===== src/rtl/pipe_reg_skid.sv =====
// pipe_reg_skid: registered pipeline stage with a one-entry skid buffer.
// in_ready comes only from local state, so back-pressure is absorbed by the
// skid register instead of rippling combinationally upstream.
//
// state    | meaning
// ---------+---------------------------------------------------
// ST_EMPTY | no payload held, out_valid low
// ST_ONE   | main register holds the head payload
// ST_TWO   | main holds the head, skid holds the next payload
module pipe_reg_skid #(
    parameter int unsigned      WIDTH     = 128,
    parameter logic [WIDTH-1:0] NOP_VALUE = {WIDTH{1'b0}},
    parameter int unsigned      CNT_W     = 16
) (
    input  logic             clk,
    input  logic             rst,
    input  logic             en,
    input  logic             flush,
    input  logic             in_valid,
    output logic             in_ready,
    input  logic [WIDTH-1:0] in_data,
    output logic             out_valid,
    input  logic             out_ready,
    output logic [WIDTH-1:0] out_data,
    output logic [CNT_W-1:0] stall_cnt
);

    localparam logic [1:0] ST_EMPTY = 2'd0;
    localparam logic [1:0] ST_ONE   = 2'd1;
    localparam logic [1:0] ST_TWO   = 2'd2;

    logic [1:0]       state_q, state_d;
    logic [WIDTH-1:0] main_q, main_d;
    logic [WIDTH-1:0] skid_q, skid_d;
    logic [CNT_W-1:0] stall_cnt_q, stall_cnt_d;
    logic             active;
    logic             push;
    logic             pop;

    // Handshake terms; rst gates in_ready so it reads low while held in reset.
    assign active    = en & ~flush;
    assign out_valid = (state_q != ST_EMPTY);
    assign in_ready  = rst & active & (state_q != ST_TWO);
    assign push      = in_valid & in_ready;
    assign pop       = active & out_valid & out_ready;
    assign out_data  = main_q;
    assign stall_cnt = stall_cnt_q;

    // Occupancy transitions and payload movement between input, skid and main.
    always_comb begin
        state_d = state_q;
        main_d  = main_q;
        skid_d  = skid_q;
        if (flush) begin
            state_d = ST_EMPTY;
            main_d  = NOP_VALUE;
            skid_d  = '0;
        end else if (en) begin
            case (state_q)
                ST_EMPTY: begin
                    if (push) begin
                        state_d = ST_ONE;
                        main_d  = in_data;
                    end
                end
                ST_ONE: begin
                    if (push && pop) begin
                        main_d = in_data;
                    end else if (push) begin
                        state_d = ST_TWO;
                        skid_d  = in_data;
                    end else if (pop) begin
                        state_d = ST_EMPTY;
                    end
                end
                ST_TWO: begin
                    if (pop) begin
                        state_d = ST_ONE;
                        main_d  = skid_q;
                    end
                end
                default: begin
                    // Unused encoding: fall back to empty rather than lock up.
                    state_d = ST_EMPTY;
                end
            endcase
        end
    end

    // Saturating count of cycles where a valid payload was held back downstream.
    always_comb begin
        stall_cnt_d = stall_cnt_q;
        if (active && out_valid && !out_ready && (stall_cnt_q != {CNT_W{1'b1}})) begin
            stall_cnt_d = stall_cnt_q + CNT_W'(1);
        end
    end

    // State registers with asynchronous active-low reset.
    always_ff @(posedge clk or negedge rst) begin
        if (!rst) begin
            state_q     <= ST_EMPTY;
            main_q      <= NOP_VALUE;
            skid_q      <= '0;
            stall_cnt_q <= '0;
        end else begin
            state_q     <= state_d;
            main_q      <= main_d;
            skid_q      <= skid_d;
            stall_cnt_q <= stall_cnt_d;
        end
    end

endmodule


===== config.mk =====
export PLATFORM = asap7
export DESIGN_NAME = pipe_reg_skid
export DESIGN_NICKNAME = d
export VERILOG_FILES = /design/src/rtl/pipe_reg_skid.sv
export SDC_FILE = /design/constraint.sdc
export NUM_CORES = 1
export LEC_CHECK = 0
export BUFFER_PORTS_ARGS = -buffer_cell BUFx2_ASAP7_75t_R
export CORE_AREA = 1 1 21.5 21.7
export CORNER = TC
export CTS_CLUSTER_SIZE = 40
export DETAILED_ROUTE_END_ITERATION = 8
export DIE_AREA = 0 0 22.5 22.7
export PLACE_DENSITY = 0.8
export SYNTH_ARGS = -nofsm -noshare
export SYNTH_HDL_FRONTEND = slang
export SYNTH_SLANG_ARGS = --single-unit

===== constraint.sdc =====
# times in ps, capacitances in fF
create_clock -name clk -period 280 [get_ports clk]
set_clock_uncertainty 20 [all_clocks]
set_input_delay 14 -clock clk [delete_from_list [all_inputs] [get_ports clk]]
set_output_delay 14 -clock clk [all_outputs]
set_load 2 [all_outputs]

# Yosys cells after proc, flatten, opt, wreduce, memory -nomap -nowiden
# Index checks and enable logic that the tools add are counted.
dict set report totals {
  ff_bits 274
  input_bits 134
  output_inout_bits 146
  wordCells 54
}
dict set report op_classes {
  n_addsub 1
  eq_ne 10
  muxes 18
  bitwise_logic 7
  n_reduce_logical 14
}
# op count
set ops {}
lappend ops {{$mux W128} 9}
lappend ops {{$pmux W128 S3} 1}
lappend ops {{$add A16 B1 Y16 const B} 1}
lappend ops {{$ne A16 B16 Y1 const B} 1}
lappend ops {{$mux W2} 7}
lappend ops {{$ne A3 B3 Y1 const B} 4}
lappend ops {{$reduce_and A5 Y1} 2}
lappend ops {{$reduce_bool A2 Y1} 4}
lappend ops {{$and A1 B1 Y1} 6}
lappend ops {{$pmux W2 S3} 1}
lappend ops {{$logic_and A1 B1 Y1} 4}
lappend ops {{$ne A2 B2 Y1 const B} 2}
lappend ops {{$ne A4 B4 Y1 const B} 1}
lappend ops {{$reduce_and A4 Y1} 1}
lappend ops {{$reduce_bool A4 Y1} 1}
lappend ops {{$eq A2 B1 Y1 const B} 1}
lappend ops {{$eq A2 B2 Y1 const B} 1}
lappend ops {{$logic_not A2 Y1} 1}
lappend ops {{$logic_not A1 Y1} 1}
lappend ops {{$not A1 Y1} 1}

# Longest topological paths before layout
dict set report logic_depth {
  ltp_word 10
  ltp_mapped 9
  ltp_nobuf 5
}

# Least setup slack after synthesis
# Ideal clock, no wire load.
dict set report synth_timing {
  kind {register -> register}
  from {register stall_cnt_q[3], in the netlist stall_cnt[3]}
  to {register stall_cnt_q[13], in the netlist stall_cnt[13]}
  setup_ps 27.3
  t_arrival_ps 270.4
  required_ps 232.7
  setup_slack_ps -37.7
  path_stages_with_launch 6
  path_buffers 0
  period_less_slack_ps 317.7
  cell_sequence {DFFASRHQNx1 OR5x1 OR2x2 OR4x1 OR4x1 XNOR2x1}
}
dict set report synth_via {
  elab_chain_cells 2
  elab_cells_between_ends 3
  classes_between {add/sub: 1; eq/ne: 1; reduce/logical: 1}
}
# item line
set synth_lines {}
lappend synth_lines {{start, declared} 35} ;# logic [CNT_W-1:0] stall_cnt_q, stall_cnt_d;
lappend synth_lines {{start signal, assigned} 109} ;# stall_cnt_q <= stall_cnt_d;
lappend synth_lines {{parallel branches: the longest is 2 deep, another holds $add A16 B1 Y16} -}
# Parallel ways; which one is timed is not known.
# A chain may end at the register's enable or synchronous reset.

# Worst setup path in the final report
dict set report layout_timing {
  from {register state_q[0]}
  to {register stall_cnt_q[14], in the netlist stall_cnt[14]}
}
dict set report layout_via {
  elab_chain_cells 4
}
# item line
set layout_lines {}
lappend layout_lines {{start, declared} 32} ;# logic [1:0] state_q, state_d;
lappend layout_lines {{start signal, assigned} 106} ;# state_q <= state_d;
lappend layout_lines {{$reduce_bool A2 Y1} 42} ;# assign out_valid = (state_q != ST_EMPTY);
lappend layout_lines {{$logic_and A1 B1 Y1 (3 in a row)} 93} ;# if (active && out_valid && !out_ready && (stall_cnt_q != {CNT_W{1'b1}})) begin
# No other way between the ends.

==> out/qor_table.md <==
| Parameter | Value |
| --- | --- |
| IR Drop Worst-Case VDD | 4.44 mV |
| Ratio of routed vias to standard cells | 7.18 |
| Number of iterations in the first detailed-routing pass | 4 |
| Effective utilization at floorplan | 51.5% |
| Average wire per standard cell | 2.43 µm |
| Final standard cell utilization of the core | 78.4% |
| Layout cell share with drive strength beyond 1 | 42.2% |
| Total clock sinks | 274 |
| Dpl cell area | 255 µm² |
| TritonCTS buffer count | 35 |
| Top-level port count | 280 |
| Number of filler cells placed in the layout | 1519 |
| Cell at the root of the clock tree | BUFx4_ASAP7_75t_R |
| Row Count | 76 |
| Final number of max-transition violations | 26 |
| Cell area power density | 7610 nW/µm² |
| Later-pin clock latency in the skew report | 97 ps |
| Data arrival time of the worst path | 384 ps |
| Post-Synthesis Cell Area | 216 µm² |
| Number of warnings issued by yosys | 1 |
| Status | complete, but fails checks |
| Cells after synthesis | 1531 |
| IO buf count | 279 |
| Post-DP HPWL | 3.58 mm |
| Critical setup path kind | reg -> reg |
| Max Clock Freq | 3060 MHz |
| Max cap viols | 0 |
| Synthesized area per cell | 0.141 µm² |
| Crit path launch type | flop |
| Clock tree from TritonCTS | built |
| Largest fanout on the critical path | 4 |
| Total wire length after detailed routing | 7.23 mm |
| Worst EP required | 337 ps |
| Final Net Count | 2939 |
| GPL Wtd Cong | 0.565 |
| Drt drc | 0 |
| Global Route Usage Sum | 15.0% |
| Crit path capture type | flop |
| Area used by sequential logic in the layout | 104 µm² |
| Flip-flop and latch count after synthesis | 274 |
| Die width | 22.5 µm |
| Antenna diode count | 0 |
| Area of the die | 511 µm² |
| Final number of hold-violating endpoints | 0 |
| Max_slew headroom | -8.22% |
| Total leakage power | 0.260 µW |
| Register area share after synthesis | 48.0% |
| Maximum root-to-sink buffer count | 3 |
| Global route overflow | 0 |
| Vias in the first global route | 18783 |
| CTS H-Tree Depth | 2 |
| Amount of wire on M4 after detailed routing | 953 µm |
| Routed Antenna Nets | 0 |
| Detailed router's first-iteration violation count | 605 |
| Die Y-Extent | 22.7 µm |
| Area of the multi-input gates | 89.7 µm² |
| First-pass GRT wire length | 9.89 mm |
| Pin count of the biggest net entering global routing | 126 |
| Violations in the final reports | max-slew violations, negative setup slack |
| P&R area growth vs syn | 52.1% |
| Total power after layout | 2500 µW |
| Worst path setup slack after routing | -47.1 ps |
| Slew @ Worst Pin | 346 ps |
| Unrepaired setup endpoints after global routing | true |
| Routed length on M3 | 3.89 mm |
| Total routed wire length on the M2 layer | 1.95 mm |
| Non-Filler Cell Area, Final | 329 µm² |
| Clock transition time at the flip-flop clock pins of the worst setup and hold paths | 16 ps |
| Post-synth cell types | 27 |
| Placeable Area | 420 µm² |
| Final setup violation count | 274 |
| Post-layout minimum cycle time | 327 ps |
| Pre-CTS setup slack | -33.6 ps |
| Commonest cells after routing, fill and taps aside | 945 x BUFx2_ASAP7_75t_R, 276 x INVx1_ASAP7_75t_R, 274 x DFFASRHQNx1_ASAP7_75t_R, 274 x TIEHIx1_ASAP7_75t_R, 265 x OR3x1_ASAP7_75t_R |
| Detailed-route via count | 21382 |
| Total negative setup slack | -8366 ps |
| Commonest non-fill, non-tap cell in the layout | BUFx2_ASAP7_75t_R |
| Final cycle utilization of the critical path | 117% |
| Path class of the lowest-slack min-delay path | in -> reg |
-- report_power, final --
group | internal (µW) | switching, µW
registers | 797 | 22.1
logic | 360 | 366
clock network | 536 | 422
total | 1690 | 810
-- logic make-up (layout without fill, tap and decap cells) --
group / Yosys count / in the layout / synth area share (%)
other: 1 / 274 / 0.0202
AO/OA/AOI/OAI: 528 / 528 / 28.5
buffers and inverters: 422 / 1442 / 10.6
AND/OR/NAND/NOR: 296 / 296 / 12.1
XOR/XNOR: 10 / 10 / 0.748
flip-flops: 274 / 274 / 48.0
-- path summary, 6_finish.rpt --
| check | from | to | slack, ps | depth (start not counted) |
|---|---|---|---|---|
| max reg2reg | state_q[0] | stall_cnt[14] | -47 | 8 |
| max in group asynchronous | rst | out_data[83] | 115 | 6 |
| min reg2reg | skid_q[119] | skid_q[119] | 36 | 1 |
| min in group asynchronous | rst | out_data[31] | 9 | 6 |
| max | state_q[0] | stall_cnt[14] | -47 | 8 |
| min | flush | skid_q[65] | 6 | 7 |
-- worst max-delay path, stage by stage (launching register included) --
cell	delay [ps]
DFFASRHQNx1_ASAP7_75t_R	61
BUFx3_ASAP7_75t_R	27
AND2x4_ASAP7_75t_R	21
OR4x1_ASAP7_75t_R	53
BUFx3_ASAP7_75t_R	31
OR3x1_ASAP7_75t_R	32
BUFx3_ASAP7_75t_R	22
NOR2x1_ASAP7_75t_R	11
OA22x2_ASAP7_75t_R	26
-- metal layers --
layer | track usage, % | vias up | part of all wire, %
M1 | - | 7410 | -
M2 | 30.9 | 11269 | 27
M3 | 33.5 | 2298 | 54
M4 | 3.52 | 394 | 13
M5 | 4.85 | 7 | 5.9
M6 | 0.0363 | 4 | 0.014
M7 | 0.144 | - | 0.11
-- layout make-up --
cell class | instances | share of cell area, %
Sequential cell | 274 | 31.6
Timing Repair Buffer | 1107 | 30.0
Multi-Input combinational cell | 834 | 27.2
Inverter | 279 | 3.74
Tie cell | 274 | 3.64
Clock buffer | 56 | 2.47
Tap cell | 152 | 1.35
-- cells in the mapped netlist (all sizes together) --
| cell type | instances | area (µm²) |
|---|---|---|
| INV | 279 | 12.2 |
| DFFASRHQN | 274 | 104 |
| OR3 | 265 | 23.2 |
| AO21 | 261 | 22.8 |
| BUF | 143 | 10.7 |
| OAI21 | 131 | 15.3 |
| AOI211 | 129 | 22.6 |
| XNOR2 | 10 | 1.62 |
| OR4 | 7 | 0.714 |
| AND2 | 6 | 0.583 |
| NAND2 | 6 | 0.525 |
| NOR2 | 4 | 0.350 |
| OA21 | 3 | 0.306 |
| OA211 | 2 | 0.233 |
| OR2 | 2 | 0.175 |
| OR5 | 2 | 0.233 |
| AND3 | 1 | 0.0875 |
| AND4 | 1 | 0.102 |
| NAND3 | 1 | 0.160 |
| NOR3 | 1 | 0.160 |
| OA22 | 1 | 0.146 |
| OA31 | 1 | 0.219 |
| TIEHI | 1 | 0.0437 |
-- stage by stage --
stage	hold slack (ps)	instances
2_1_floorplan	-27.2	1804
3_3_place_gp	29.3	2200
3_5_place_dp	29.6	2200
4_1_cts	-34.5	2787
5_1_grt	-1.20	2976
6_report	5.86	2976
-- sequential cells by signal, indices dropped and copies added (netlist names) --
register,cells
out_data,128
state_q,2
skid_q,128
stall_cnt,16
-- timing repair --
item,4_1_cts,5_1_grt
endpoints found under the setup margin,276,276
hold endpoints to repair,333,99
resized for setup,180,39
gates cloned,41,2
setup buffers,25,7
hold buffers,465,191
pin swaps,71,31
Note: power is estimated with default switching activity, not from simulation.
